This run uses the IHP SG13G2 PDK with a modified .lib file. The gates' delay, capacitance and power values were changed, so the results differ from those of the original IHP SG13G2. The other PDK files (.lef, .gds, wire RC) are unchanged.

$ cat config.mk
export PLATFORM = ihp-sg13g2
export DESIGN_NAME = mem_arbiter_flat
export DESIGN_NICKNAME = d
export VERILOG_FILES = /design/src/rtl/mem_arbiter_if.sv /design/src/rtl/mem_arbiter.sv /design/src/flat_wrapper.sv
export SDC_FILE = /design/constraint.sdc
export NUM_CORES = 1
export LEC_CHECK = 0
export ABC_AREA = 1
export BUFFER_PORTS_ARGS = -buffer_cell sg13g2_buf_2
export CORE_UTILIZATION = 35
export DETAILED_ROUTE_END_ITERATION = 7
export LIB_FILES = /design/modified/sg13g2_stdcell_typ_1p20V_25C.lib
export PLACE_DENSITY = 0.71
export SYNTH_ARGS = -nofsm -noshare
export SYNTH_HDL_FRONTEND = slang
export SYNTH_SLANG_ARGS = --single-unit
$ cat constraint.sdc
create_clock -name clk_50M -period 2 [get_ports clk_50M]
set_clock_uncertainty 0.1 [all_clocks]
set_input_delay 0.2 -clock clk_50M [delete_from_list [all_inputs] [get_ports clk_50M]]
set_output_delay 0.2 -clock clk_50M [all_outputs]
set_load 0.01 [all_outputs]
$ cat src/rtl/mem_arbiter_if.sv
// rtl/mem_arbiter_if.sv - CPU fetch/data port and asynchronous SRAM port bundle for mem_arbiter
interface mem_arbiter_if #(
  parameter int SRAM_AW = 20
);
  logic [31:0]        pc;
  logic               inst_req;
  logic [31:0]        instruction;
  logic [31:0]        mem_addr;
  logic [31:0]        mem_wdata;
  logic [4:0]         mem_ctrl_signal;
  logic [31:0]        mem_rdata;
  logic               mem_stall;
  logic [SRAM_AW-1:0] sram_addr;
  logic [31:0]        sram_wdata;
  logic [31:0]        sram_rdata;
  logic [3:0]         sram_be_n;
  logic               sram_ce_n;
  logic               sram_oe_n;
  logic               sram_we_n;

  modport slave (
    input  pc, inst_req, mem_addr, mem_wdata, mem_ctrl_signal, sram_rdata,
    output instruction, mem_rdata, mem_stall,
    output sram_addr, sram_wdata, sram_be_n, sram_ce_n, sram_oe_n, sram_we_n
  );

  modport master (
    output pc, inst_req, mem_addr, mem_wdata, mem_ctrl_signal, sram_rdata,
    input  instruction, mem_rdata, mem_stall,
    input  sram_addr, sram_wdata, sram_be_n, sram_ce_n, sram_oe_n, sram_we_n
  );
endinterface

$ cat src/rtl/mem_arbiter.sv
// rtl/mem_arbiter.sv - arbitrates instruction fetch and data access onto one shared asynchronous SRAM
module mem_arbiter #(
  parameter int WAIT_CYCLES = 1,
  parameter int SRAM_AW     = 20
) (
  input  logic          clk_50M,
  input  logic          reset_btn,
  mem_arbiter_if.slave  bus
);
  typedef enum logic [1:0] {IDLE, D_ACC, I_ACC} state_t;

  state_t             state_q, state_d;
  logic [2:0]         cnt_q;
  logic               d_served_q, i_served_q;
  logic [SRAM_AW+1:0] addr_q;
  logic [31:0]        wdata_q;
  logic               wr_q, sx_q;
  logic [1:0]         sz_q;
  logic [31:0]        instruction_q, rdata_q;
  logic               d_pend, i_pend, last;
  logic [4:0]         shamt;
  logic [31:0]        sh, load_ext;

  assign d_pend = (bus.mem_ctrl_signal[4] | bus.mem_ctrl_signal[3]) & ~d_served_q;
  assign i_pend = bus.inst_req & ~i_served_q;
  assign last   = (cnt_q == 3'(WAIT_CYCLES));

  assign bus.mem_stall   = d_pend | i_pend;
  assign bus.instruction = instruction_q;
  assign bus.mem_rdata   = rdata_q;
  assign bus.sram_addr   = addr_q[SRAM_AW+1:2];

  always_comb begin
    state_d = state_q;
    unique case (state_q)
      IDLE:         if (d_pend) state_d = D_ACC;
                    else if (i_pend) state_d = I_ACC;
      D_ACC, I_ACC: if (last) state_d = IDLE;
      default:      state_d = IDLE;
    endcase
  end

  always_ff @(posedge clk_50M or posedge reset_btn) begin
    if (reset_btn) begin
      state_q <= IDLE;
      cnt_q   <= '0;
    end else begin
      state_q <= state_d;
      cnt_q   <= (state_q == IDLE || last) ? 3'd0 : cnt_q + 3'd1;
    end
  end

  // Load lane extraction: half ignores addr[0], word ignores addr[1:0]
  always_comb begin
    shamt = 5'd0;
    if (sz_q == 2'b00)      shamt = {addr_q[1:0], 3'b000};
    else if (sz_q == 2'b01) shamt = {addr_q[1], 4'b0000};
    sh = bus.sram_rdata >> shamt;
    unique case (sz_q)
      2'b00:   load_ext = {{24{sx_q & sh[7]}}, sh[7:0]};
      2'b01:   load_ext = {{16{sx_q & sh[15]}}, sh[15:0]};
      default: load_ext = sh;
    endcase
  end

  always_ff @(posedge clk_50M or posedge reset_btn) begin
    if (reset_btn) begin
      d_served_q    <= 1'b0;
      i_served_q    <= 1'b0;
      addr_q        <= '0;
      wdata_q       <= '0;
      wr_q          <= 1'b0;
      sx_q          <= 1'b0;
      sz_q          <= 2'b00;
      instruction_q <= '0;
      rdata_q       <= '0;
    end else begin
      if (!bus.mem_stall) begin
        d_served_q <= 1'b0;
        i_served_q <= 1'b0;
      end
      if (state_q == IDLE) begin
        if (d_pend) begin
          addr_q  <= bus.mem_addr[SRAM_AW+1:0];
          wdata_q <= bus.mem_wdata;
          wr_q    <= bus.mem_ctrl_signal[4];
          sx_q    <= bus.mem_ctrl_signal[2];
          sz_q    <= bus.mem_ctrl_signal[1:0];
        end else if (i_pend) begin
          addr_q  <= bus.pc[SRAM_AW+1:0];
          wr_q    <= 1'b0;
          sx_q    <= 1'b0;
          sz_q    <= 2'b10;
        end
      end
      if (state_q == D_ACC && last) begin
        d_served_q <= 1'b1;
        if (!wr_q) rdata_q <= load_ext;
      end
      if (state_q == I_ACC && last) begin
        i_served_q    <= 1'b1;
        instruction_q <= bus.sram_rdata;
      end
    end
  end

  // Strobes decode straight from state so reset releases the SRAM immediately
  always_comb begin
    bus.sram_ce_n  = 1'b1;
    bus.sram_oe_n  = 1'b1;
    bus.sram_we_n  = 1'b1;
    bus.sram_be_n  = 4'b1111;
    bus.sram_wdata = wdata_q;
    unique case (sz_q)
      2'b00:   bus.sram_wdata = {4{wdata_q[7:0]}};
      2'b01:   bus.sram_wdata = {2{wdata_q[15:0]}};
      default: bus.sram_wdata = wdata_q;
    endcase
    unique case (state_q)
      I_ACC: begin
        bus.sram_ce_n = 1'b0;
        bus.sram_oe_n = 1'b0;
        bus.sram_be_n = 4'b0000;
      end
      D_ACC: begin
        bus.sram_ce_n = 1'b0;
        unique case (sz_q)
          2'b00:   bus.sram_be_n = ~(4'b0001 << addr_q[1:0]);
          2'b01:   bus.sram_be_n = addr_q[1] ? 4'b0011 : 4'b1100;
          default: bus.sram_be_n = 4'b0000;
        endcase
        if (wr_q) bus.sram_we_n = last;
        else      bus.sram_oe_n = 1'b0;
      end
      default: ;
    endcase
  end
endmodule

$ cat src/flat_wrapper.sv
// flat-port wrapper written by rule: the top's interface ports become plain ports
module mem_arbiter_flat 
#(
  parameter int WAIT_CYCLES = 1,
  parameter int SRAM_AW     = 20
)
  (clk_50M, reset_btn, bus_pc, bus_inst_req, bus_mem_addr, bus_mem_wdata, bus_mem_ctrl_signal, bus_sram_rdata, bus_instruction, bus_mem_rdata, bus_mem_stall, bus_sram_addr, bus_sram_wdata, bus_sram_be_n, bus_sram_ce_n, bus_sram_oe_n, bus_sram_we_n);
  mem_arbiter_if #(.SRAM_AW(SRAM_AW)) bus_i ();
  input  logic clk_50M;
  input  logic reset_btn;
  input wire logic [$bits(bus_i.pc)-1:0] bus_pc;
  input wire logic [$bits(bus_i.inst_req)-1:0] bus_inst_req;
  input wire logic [$bits(bus_i.mem_addr)-1:0] bus_mem_addr;
  input wire logic [$bits(bus_i.mem_wdata)-1:0] bus_mem_wdata;
  input wire logic [$bits(bus_i.mem_ctrl_signal)-1:0] bus_mem_ctrl_signal;
  input wire logic [$bits(bus_i.sram_rdata)-1:0] bus_sram_rdata;
  output wire logic [$bits(bus_i.instruction)-1:0] bus_instruction;
  output wire logic [$bits(bus_i.mem_rdata)-1:0] bus_mem_rdata;
  output wire logic [$bits(bus_i.mem_stall)-1:0] bus_mem_stall;
  output wire logic [$bits(bus_i.sram_addr)-1:0] bus_sram_addr;
  output wire logic [$bits(bus_i.sram_wdata)-1:0] bus_sram_wdata;
  output wire logic [$bits(bus_i.sram_be_n)-1:0] bus_sram_be_n;
  output wire logic [$bits(bus_i.sram_ce_n)-1:0] bus_sram_ce_n;
  output wire logic [$bits(bus_i.sram_oe_n)-1:0] bus_sram_oe_n;
  output wire logic [$bits(bus_i.sram_we_n)-1:0] bus_sram_we_n;
  assign bus_i.pc = bus_pc;
  assign bus_i.inst_req = bus_inst_req;
  assign bus_i.mem_addr = bus_mem_addr;
  assign bus_i.mem_wdata = bus_mem_wdata;
  assign bus_i.mem_ctrl_signal = bus_mem_ctrl_signal;
  assign bus_i.sram_rdata = bus_sram_rdata;
  assign bus_instruction = bus_i.instruction;
  assign bus_mem_rdata = bus_i.mem_rdata;
  assign bus_mem_stall = bus_i.mem_stall;
  assign bus_sram_addr = bus_i.sram_addr;
  assign bus_sram_wdata = bus_i.sram_wdata;
  assign bus_sram_be_n = bus_i.sram_be_n;
  assign bus_sram_ce_n = bus_i.sram_ce_n;
  assign bus_sram_oe_n = bus_i.sram_oe_n;
  assign bus_sram_we_n = bus_i.sram_we_n;
  mem_arbiter #(.WAIT_CYCLES(WAIT_CYCLES), .SRAM_AW(SRAM_AW)) u_core (.clk_50M(clk_50M), .reset_btn(reset_btn), .bus(bus_i));
endmodule
$ cat ihp-sg13g2_excerpts/config.mk
# Excerpt of ihp-sg13g2/config.mk
# The design's config.mk overrides what is set with ?=.
export DONT_USE_CELLS += \
sg13g2_lgcp_1 \
sg13g2_sighold \
sg13g2_slgcp_1 \
sg13g2_dfrbp_2
export CORE_MARGIN ?= 17.5
export PLACE_DENSITY ?= 0.65
export MIN_ROUTING_LAYER    ?= Metal2
export MAX_ROUTING_LAYER    ?= Metal5
$ cat ihp-sg13g2_excerpts/tech.lef
# Excerpt of ihp-sg13g2/lef/sg13g2_tech.lef
LAYER Metal1
  TYPE ROUTING ;
  DIRECTION HORIZONTAL ;
  PITCH 0.42 ;
  WIDTH 0.16 ;
END Metal1
LAYER Metal2
  TYPE ROUTING ;
  DIRECTION VERTICAL ;
  PITCH 0.48 ;
  WIDTH 0.20 ;
END Metal2
LAYER Metal3
  TYPE ROUTING ;
  DIRECTION HORIZONTAL ;
  PITCH 0.42 ;
  WIDTH 0.20 ;
END Metal3
LAYER Metal4
  TYPE ROUTING ;
  DIRECTION VERTICAL ;
  PITCH 0.48 ;
  WIDTH 0.20 ;
END Metal4
LAYER Metal5
  TYPE ROUTING ;
  DIRECTION HORIZONTAL ;
  PITCH 0.42 ;
  WIDTH 0.20 ;
END Metal5
# Excerpt of ihp-sg13g2/lef/sg13g2_stdcell.lef
SITE CoreSite
  CLASS CORE ;
  SIZE 0.48 BY 3.78 ;
END CoreSite
$ cat ihp-sg13g2_excerpts/setRC.tcl
# Excerpt of ihp-sg13g2/setRC.tcl
# kohm/um and pF/um, for estimates until the routed wires are extracted.
set_layer_rc -layer Metal2 -resistance 2.53519E-03 -capacitance 1.69121E-04
set_layer_rc -layer Metal3 -resistance 1.54329E-03 -capacitance 1.82832E-04
set_layer_rc -layer Metal4 -resistance 6.31424E-04 -capacitance 1.66454E-04
set_layer_rc -layer Metal5 -resistance 6.84051E-04 -capacitance 8.57431E-05
set_wire_rc -signal -resistance 2.07259E-03 -capacitance 1.73072E-04
set_wire_rc -clock -resistance 2.48603E-03 -capacitance 1.44812E-04
$ cat ihp-sg13g2_excerpts/modified/cells.lib
/* Modified .lib (not the original IHP SG13G2 values) */
/* An excerpt, not the whole library; the values are the modified ones that the flow read. Cells:
   for some kinds of gate, the type with the most total area after synthesis. It also covers part of
   the worst setup path after layout. Some of that path's arcs have their delay table, with only the
   index points near the path's slews and loads. Where several tables fit an arc's edges, the
   slowest sets its delay; tables that set no delay on this path are left out. Further tables are
   examples, with their first few index points only. Everything else is left out. */
/* /design/modified/sg13g2_stdcell_typ_1p20V_25C.lib (modified) */
library (sg13g2_stdcell_typ_1p20V_25C) {
  delay_model : table_lookup;
  capacitive_load_unit (1,pf);
  leakage_power_unit : "1pW";
  time_unit : "1ns";
  voltage_unit : "1V";
  nom_voltage : 1.2;
  power_lut_template (POWER_7x7ds1) {
    variable_1 : input_transition_time;
    variable_2 : total_output_net_capacitance;
  }
  lu_table_template (TIMING_DELAY_7x7ds1) {
    variable_1 : input_net_transition;
    variable_2 : total_output_net_capacitance;
  }
  power_lut_template (passive_POWER_7x1ds1) {
    variable_1 : input_transition_time;
  }
  cell (sg13g2_a21oi_1) {
    area : 9.072;
    cell_leakage_power : 109.898;
    pin (Y) {
      direction : "output";
      function : "!((A1*A2)+B1)";
      timing () {
        related_pin : "B1";
        timing_sense : negative_unate;
        timing_type : combinational;
        when : "(A1 * !A2)";
        cell_rise (TIMING_DELAY_7x7ds1) {
          index_1 ("0.0186, 0.0966");
          index_2 ("0.001, 0.0234");
          values ( \
            "0.0323038, 0.129854", \
            "0.0521762, 0.155577" \
          );
        }
      }
      internal_power () {
        related_pin : "B1";
        rise_power (POWER_7x7ds1) {
          index_1 ("0.0186, 0.0966, 0.174");
          index_2 ("0.001, 0.0234, 0.039");
          values ( \
            "0.00246935, 0.00296204, 0.00291659", \
            "0.0024039, 0.00268801, 0.0027409", \
            "0.00257347, 0.00260372, 0.00266924" \
          );
        }
      }
    }
    pin (A1) {
      direction : "input";
      capacitance : 0.00443046;
    }
    pin (A2) {
      direction : "input";
      capacitance : 0.00448275;
    }
    pin (B1) {
      direction : "input";
      capacitance : 0.00423109;
    }
  }
  cell (sg13g2_buf_1) {
    area : 7.2576;
    cell_leakage_power : 72.8092;
    pin (X) {
      direction : "output";
      function : "A";
      timing () {
        related_pin : "A";
        timing_sense : positive_unate;
        timing_type : combinational;
        cell_rise (TIMING_DELAY_7x7ds1) {
          index_1 ("0.0186, 0.0966, 0.174");
          index_2 ("0.0234, 0.039");
          values ( \
            "0.113009, 0.155713", \
            "0.146243, 0.189017", \
            "0.167363, 0.210056" \
          );
        }
      }
    }
    pin (A) {
      direction : "input";
      capacitance : 0.00271607;
    }
  }
  cell (sg13g2_buf_2) {
    area : 9.072;
    pin (X) {
      direction : "output";
      function : "A";
      timing () {
        related_pin : "A";
        timing_sense : positive_unate;
        timing_type : combinational;
        cell_rise (TIMING_DELAY_7x7ds1) {
          index_1 ("0.0186, 0.0966, 0.174");
          index_2 ("0.001, 0.0468, 0.078");
          values ( \
            "0.0549469, 0.123678, 0.166568", \
            "0.0916382, 0.161429, 0.204271", \
            "0.115378, 0.18662, 0.229529" \
          );
        }
      }
    }
    pin (A) {
      direction : "input";
      capacitance : 0.00314311;
    }
  }
  cell (sg13g2_dfrbpq_1) {
    area : 48.9888;
    cell_leakage_power : 326.73;
    pin (Q) {
      direction : "output";
      function : "IQ";
      timing () {
        related_pin : "CLK";
        timing_sense : non_unate;
        timing_type : rising_edge;
        cell_rise (TIMING_DELAY_7x7ds1) {
          index_1 ("0.0186, 0.0966, 0.174");
          index_2 ("0.001, 0.0234, 0.039");
          values ( \
            "0.109418, 0.155089, 0.18541", \
            "0.135718, 0.181791, 0.212194", \
            "0.153686, 0.199675, 0.23007" \
          );
        }
      }
    }
    pin (CLK) {
      direction : "input";
      capacitance : 0.00337901;
      internal_power () {
        rise_power (passive_POWER_7x1ds1) {
          index_1 ("0.0186, 0.0966, 0.174");
          values ( \
            "0.0173435, 0.016737, 0.0167784" \
          );
        }
      }
    }
    pin (D) {
      direction : "input";
      capacitance : 0.00173194;
    }
    pin (RESET_B) {
      direction : "input";
      capacitance : 0.00620573;
    }
    ff (IQ,IQN) {
      clear : "RESET_B'";
      clocked_on : "CLK";
      next_state : "D";
    }
  }
  cell (sg13g2_dlygate4sd3_1) {
    area : 16.3296;
    pin (X) {
      direction : "output";
      function : "A";
      timing () {
        related_pin : "A";
        timing_sense : positive_unate;
        timing_type : combinational;
        cell_rise (TIMING_DELAY_7x7ds1) {
          index_1 ("0.0186, 0.0966");
          index_2 ("0.001, 0.0234");
          values ( \
            "0.33815, 0.414496", \
            "0.377956, 0.454339" \
          );
        }
      }
    }
    pin (A) {
      direction : "input";
      capacitance : 0.0018021;
    }
  }
  cell (sg13g2_inv_1) {
    area : 5.4432;
    cell_leakage_power : 33.3917;
    pin (Y) {
      direction : "output";
      function : "!(A)";
      timing () {
        related_pin : "A";
        timing_sense : negative_unate;
        timing_type : combinational;
        cell_rise (TIMING_DELAY_7x7ds1) {
          index_1 ("0.0186, 0.0966, 0.174");
          index_2 ("0.001, 0.0234");
          values ( \
            "0.0119275, 0.0492402", \
            "0.0231034, 0.0738798", \
            "0.0286864, 0.0933974" \
          );
        }
      }
    }
    pin (A) {
      direction : "input";
      capacitance : 0.00398576;
    }
  }
  cell (sg13g2_mux2_1) {
    area : 18.144;
    cell_leakage_power : 184.754;
    pin (X) {
      direction : "output";
      function : "(!S*A0)+(S*A1)";
      timing () {
        related_pin : "A0";
        timing_sense : positive_unate;
        timing_type : combinational;
        cell_rise (TIMING_DELAY_7x7ds1) {
          index_1 ("0.0186, 0.0966, 0.174");
          index_2 ("0.001, 0.0234, 0.039");
          values ( \
            "0.0482127, 0.0913093, 0.118398", \
            "0.0698852, 0.113185, 0.140333", \
            "0.0846331, 0.128478, 0.155713" \
          );
        }
      }
      internal_power () {
        related_pin : "S";
        rise_power (POWER_7x7ds1) {
          index_1 ("0.0186, 0.0966");
          index_2 ("0.001, 0.0234, 0.039");
          values ( \
            "0.0161567, 0.0168341, 0.0168831", \
            "0.0159941, 0.0166372, 0.0167411" \
          );
        }
      }
    }
    pin (A0) {
      direction : "input";
      capacitance : 0.00378155;
    }
    pin (A1) {
      direction : "input";
      capacitance : 0.00392307;
    }
    pin (S) {
      direction : "input";
      capacitance : 0.00686842;
    }
  }
  cell (sg13g2_nand2_1) {
    area : 7.2576;
    cell_leakage_power : 84.4954;
    pin (Y) {
      direction : "output";
      function : "!(A*B)";
      timing () {
        related_pin : "A";
        timing_sense : negative_unate;
        timing_type : combinational;
        cell_rise (TIMING_DELAY_7x7ds1) {
          index_1 ("0.0186, 0.0966");
          index_2 ("0.001, 0.0234, 0.039");
          values ( \
            "0.0238539, 0.0912033, 0.136601", \
            "0.0458909, 0.135989, 0.183006" \
          );
        }
      }
    }
    pin (A) {
      direction : "input";
      capacitance : 0.00297251;
    }
    pin (B) {
      direction : "input";
      capacitance : 0.00306746;
    }
  }
  cell (sg13g2_nor2_1) {
    area : 7.2576;
    cell_leakage_power : 42.291;
    pin (Y) {
      direction : "output";
      function : "!(A+B)";
      timing () {
        related_pin : "A";
        timing_sense : negative_unate;
        timing_type : combinational;
        cell_fall (TIMING_DELAY_7x7ds1) {
          index_1 ("0.0186, 0.0966");
          index_2 ("0.001, 0.0234, 0.039");
          values ( \
            "0.0201176, 0.0613276, 0.0890056", \
            "0.0411494, 0.0985976, 0.128339" \
          );
        }
      }
    }
    pin (A) {
      direction : "input";
      capacitance : 0.00410492;
    }
    pin (B) {
      direction : "input";
      capacitance : 0.00394073;
    }
  }
  cell (sg13g2_nor2_2) {
    area : 10.8864;
    pin (Y) {
      direction : "output";
      function : "!(A+B)";
      timing () {
        related_pin : "B";
        timing_sense : negative_unate;
        timing_type : combinational;
        cell_rise (TIMING_DELAY_7x7ds1) {
          index_1 ("0.0186, 0.0966, 0.174");
          index_2 ("0.0234, 0.039");
          values ( \
            "0.0794538, 0.11598", \
            "0.106594, 0.14394", \
            "0.12929, 0.16994" \
          );
        }
      }
    }
    pin (A) {
      direction : "input";
      capacitance : 0.00783448;
    }
    pin (B) {
      direction : "input";
      capacitance : 0.00756583;
    }
  }
  cell (sg13g2_nor2b_1) {
    area : 9.072;
    pin (Y) {
      direction : "output";
      function : "!(A+!B_N)";
      timing () {
        related_pin : "A";
        timing_sense : negative_unate;
        timing_type : combinational;
        cell_fall (TIMING_DELAY_7x7ds1) {
          index_1 ("0.0966, 0.174");
          index_2 ("0.001, 0.0234, 0.039");
          values ( \
            "0.0344634, 0.0958304, 0.125826", \
            "0.043585, 0.12332, 0.158538" \
          );
        }
      }
    }
    pin (A) {
      direction : "input";
      capacitance : 0.0039467;
    }
    pin (B_N) {
      direction : "input";
      capacitance : 0.00305901;
    }
  }
  cell (sg13g2_o21ai_1) {
    area : 9.072;
    cell_leakage_power : 144.37;
    pin (Y) {
      direction : "output";
      function : "!((A1+A2)*B1)";
      timing () {
        related_pin : "A1";
        timing_sense : negative_unate;
        timing_type : combinational;
        cell_rise (TIMING_DELAY_7x7ds1) {
          index_1 ("0.0186, 0.0966");
          index_2 ("0.001, 0.0234");
          values ( \
            "0.0568153, 0.190083", \
            "0.0810461, 0.217627" \
          );
        }
      }
    }
    pin (A1) {
      direction : "input";
      capacitance : 0.00394471;
    }
    pin (A2) {
      direction : "input";
      capacitance : 0.0039085;
    }
    pin (B1) {
      direction : "input";
      capacitance : 0.00375527;
    }
  }
  cell (sg13g2_or3_1) {
    area : 12.7008;
    cell_leakage_power : 132.896;
    pin (X) {
      direction : "output";
      function : "(A+B+C)";
      timing () {
        related_pin : "A";
        timing_sense : positive_unate;
        timing_type : combinational;
        cell_rise (TIMING_DELAY_7x7ds1) {
          index_1 ("0.0186, 0.0966");
          index_2 ("0.001, 0.0234");
          values ( \
            "0.0522907, 0.10708", \
            "0.085408, 0.140516" \
          );
        }
      }
    }
    pin (A) {
      direction : "input";
      capacitance : 0.00358004;
    }
    pin (B) {
      direction : "input";
      capacitance : 0.00348813;
    }
    pin (C) {
      direction : "input";
      capacitance : 0.00331625;
    }
  }
}
(results with the modified .lib)
# ---- Cells and area after synthesis, for the excerpt's cell types
# cell_type n total_area_um2
set synth_cells_by_type {}
lappend synth_cells_by_type {dfrbpq_1 129 6319.6}
lappend synth_cells_by_type {a21oi_1 118 1070.5}
lappend synth_cells_by_type {mux2_1 48 870.9}
lappend synth_cells_by_type {nor2_1 90 653.2}
lappend synth_cells_by_type {inv_1 83 451.8}
lappend synth_cells_by_type {nand2_1 60 435.5}
lappend synth_cells_by_type {o21ai_1 45 408.2}
lappend synth_cells_by_type {buf_1 41 297.6}
lappend synth_cells_by_type {nor2b_1 28 254.0}
lappend synth_cells_by_type {buf_2 22 199.6}
lappend synth_cells_by_type {nor2_2 4 43.5}
lappend synth_cells_by_type {or3_1 1 12.7}
lappend synth_cells_by_type {{other types (9)} 46 489.5}
lappend synth_cells_by_type {total 715 11506.5}

# ---- Worst setup path after layout, arc by arc
# Extracted parasitics: loads include the wires, and delays are computed at the effective capacitance, not at the whole load.
dict set report layout_path_start {
  path_kind {input port to flip-flop}
  port_arrival_ns 0.2000
}
# cell_type pins edges input_wire_delay_ns input_transition_ns fanout load_cap_pF cell_delay_ns t_out_ns
set layout_path_arcs {}
lappend layout_path_arcs {dlygate4sd3_1 {A to X} {rise to rise} 0.0000 0.0000 1 0.0043 0.3401 0.5401}
lappend layout_path_arcs {buf_2 {A to X} {rise to rise} 0.0000 0.0384 2 0.0100 0.0778 0.6179}
lappend layout_path_arcs {nor2_1 {A to Y} {rise to fall} 0.0001 0.0314 1 0.0080 0.0373 0.6553}
lappend layout_path_arcs {nor2_2 {B to Y} {fall to rise} 0.0000 0.0290 6 0.0378 0.1166 0.7720}
lappend layout_path_arcs {buf_1 {A to X} {rise to rise} 0.0008 0.1351 6 0.0310 0.1774 0.9502}
lappend layout_path_arcs {buf_1 {A to X} {rise to rise} 0.0003 0.1299 5 0.0320 0.1786 1.1291}
lappend layout_path_arcs {buf_2 {A to X} {rise to rise} 0.0002 0.1339 7 0.0377 0.1594 1.2887}
lappend layout_path_arcs {buf_1 {A to X} {rise to rise} 0.0004 0.0857 6 0.0357 0.1749 1.4640}
lappend layout_path_arcs {nor2b_1 {A to Y} {rise to fall} 0.0006 0.1481 1 0.0084 0.0647 1.5293}
lappend layout_path_arcs {a21oi_1 {B1 to Y} {fall to rise} 0.0001 0.0443 1 0.0052 0.0577 1.5870}
lappend layout_path_arcs {dlygate4sd3_1 {A to X} {rise to rise} 0.0001 0.0550 1 0.0072 0.3777 1.9648}
lappend layout_path_arcs {a21oi_1 {A2 to Y} {rise to fall} 0.0001 0.0481 1 0.0037 0.0484 2.0134}
dict set report layout_path_end {
  t_arrival_ns 2.0134
  t_required_ns 2.2022
  setup_slack_ns 0.1888
}

(results with the modified .lib)
==> flow_summary.ini <==
[timing]
worst_pin_slew_ps = 427
period_minus_slack_ps = 1810
drv_fanout = 1
relSlewSlack_pct = 83.0
finalCritPeriodShare_pct = 90.6
fmax_ghz = 0.552
finalSetupViolations = 0
rsz0062_at_grt = false
hold_viol_final = 0
report.final.slew_viol_count = 0
fin_tns_setup_ps = 0

[outcome]
violations = fanout limit
status = complete, but fails checks

[critical_path]
start_kind = input pin
critical_path.max_fanout = 7
worstPathRequired_ps = 2200
endpoint_kind = flip-flop
cp.arrival_ps = 2010
crit_type = input pin to flip-flop

[yosys]
ys_warn_count = 1
synth_seq_cells = 129
synth.distinct_cells = 21
yosysMostFrequentCell = dfrbpq_1
synth-main-ff-cell = dfrbpq_1
synth_area_um2 = 11500
netlist_instances = 715
avgSynthCellArea_um2 = 16.1
synth_top_cell_area_share_pct = 54.9
seq_area_frac_synth_pct = 54.9
synth_nets = 851
yosys-top-cells-area = dfrbpq_1, a21oi_1, mux2_1, nor2_1, inv_1
synth_top_area_cell = dfrbpq_1
synth_common_cells = dfrbpq_1, a21oi_1, nor2_1

[global_route]
antenna_found_initial = 0
grt_max_degree = 17
grt_pass1_vias = 6676
track_usage_pct = 9.36
grt-ovfl-total = 0
grt_pass1_wl_mm = 49.8

[final_layout]
drive_above_1_share_pct = 26.8
regArea_um2 = 6320
diodes = 0
area_delta_synth_final_pct = 48.8
multiInputGateArea_um2 = 4150
finalNetCount = 1274
fillCellCount = 1706

[power]
leakage_nw = 986
p_total_w = 0.0181
peakVddDrop_mv = 13.0
power_density_nw_per_um2 = 1050

[detailed_routing]
drc_errors = 0
vias = 6395
wl_per_cell_um = 29.3
dr.pass1.iters = 4
dr_wl_metal3_mm = 15.1
wl_metal2_mm = 17.2
viasPerCell = 5.62
metal4_length_um = 991
drt_wl_total_mm = 33.3
drt_iter0_drc = 345
ant_nets = 0

[floorplan]
die_x_um = 216
rows = 47
core_area_um2 = 32100
taps = 0
die_y_um = 216
dieArea_um2 = 46800
initial_core_util_pct = 35.8
io_pins = 260

[cts]
htree_levels = 5
cts_setup_buffers = 0
clock_sinks = 129
cts_buffer_depth = 3
cts_root_buffer = buf_8
clkTransAtPathRegs_ps = 30
cts_tree = built
clk_latency_ps = 380
numCtsBuffers = 49

[placement]
gp_congestion = 0.592
portBuffers = 239
dp_hpwl_mm = 23.5

[worst_hold_path]
hp-class = input pin to flip-flop

[run]
drv_cap = 0
-- area by class of cell --
cell class / instances / share of cell area [%]
clock buffers: 50 / 8.84
multi-input cells: 434 / 24.3
flip-flops and latches: 129 / 36.9
inverters: 84 / 2.68
repair buffers: 440 / 27.3
-- cell usage in the layout, fill, tap and decap left out --
cell / n
buf_2: 246
inv_2: 1
o21ai_1: 45
buf_8: 34
dfrbpq_1: 129
a21oi_1: 118
nand3_1: 8
a22oi_1: 10
nor3_1: 18
dlygate4sd3_1: 113
nor3_2: 2
nand2_2: 1
mux2_1: 48
nor2_2: 5
inv_1: 83
buf_16: 16
nand2_1: 60
buf_1: 81
or3_1: 1
a21o_1: 1
nor2_1: 89
nor2b_1: 28
-- report_power, final --
group | switching, W | internal, W
registers | 0.000528 | 0.00810
clock network | 0.00110 | 0.00317
logic | 0.00250 | 0.00267
-- stage by stage --
step | area [um2] | setup WS (ps) | instances | hold slack [ps] | utilization (%)
2_1_floorplan | 11500 | 67.1 | 715 | 87.3 | -
3_3_place_gp | 13800 | 437 | 973 | 98.2 | 42.8
3_5_place_dp | 13800 | 424 | 974 | 101 | 42.8
4_1_cts | 17100 | 126 | 1137 | 35.4 | 53.2
5_1_grt | 17100 | 59.6 | 1137 | 12.1 | 53.3
6_report | 17100 | 189 | 1137 | 23.7 | 53.3
-- layer usage --
metal   share of wire (%)  vias to the layer above  track usage [%]
Metal4                3.0                        0            0.261
Metal5                  0                        -                0
Metal1                  -                     3254                -
Metal2                 52                     2968             23.2
Metal3                 45                      173             14.9
-- kinds of logic after synthesis --
family | count (synthesis) | share of synthesized area [%]
AO/OA/AOI/OAI | 174 | 13.9
buffers and inverters | 152 | 9.02
flip-flops | 129 | 54.9
multiplexers | 48 | 7.57
AND/OR/NAND/NOR | 212 | 14.6
-- what timing repair did --
item / CTS / global route
setup endpoints to repair: 0 / 3
hold endpoints to repair: 121 / 0
resized for setup: 0 / 2
hold buffers: 113 / 0
-- path summary, 6_finish.rpt --
check                                       start                          to  slack, ps  cells after the start
max                        bus_mem_ctrl_signal[4]           u_core.addr_q[13]        190                     12
min                        bus_mem_ctrl_signal[3]           u_core.i_served_q         20                      5
max reg2reg                     u_core.d_served_q           u_core.addr_q[13]        310                      9
min reg2reg                       u_core.cnt_q[0]             u_core.cnt_q[0]        110                      1
max in group asynchronous               reset_btn  u_core.bus.instruction[31]       1220                      5
min in group asynchronous               reset_btn  u_core.bus.instruction[28]        100                      3
-- flip-flops by register name, indices dropped and copies added, names as in the netlist --
register,flops
u_core.sz_q,2
u_core.cnt_q,3
u_core.wr_q,1
u_core.bus.instruction,32
u_core.d_served_q,1
u_core.i_served_q,1
u_core.bus.mem_rdata,32
u_core.addr_q,22
u_core.sx_q,1
u_core.wdata_q,32
u_core.state_q,2
-- worst max-delay path: stages --
cell and delay, ps:
dlygate4sd3_1 340, buf_2 80, nor2_1 40, nor2_2 120, buf_1 180, buf_1 180, buf_2 160, buf_1 170
nor2b_1 60, a21oi_1 60, dlygate4sd3_1 380, a21oi_1 50
Note: power is estimated with default switching activity, not from simulation.
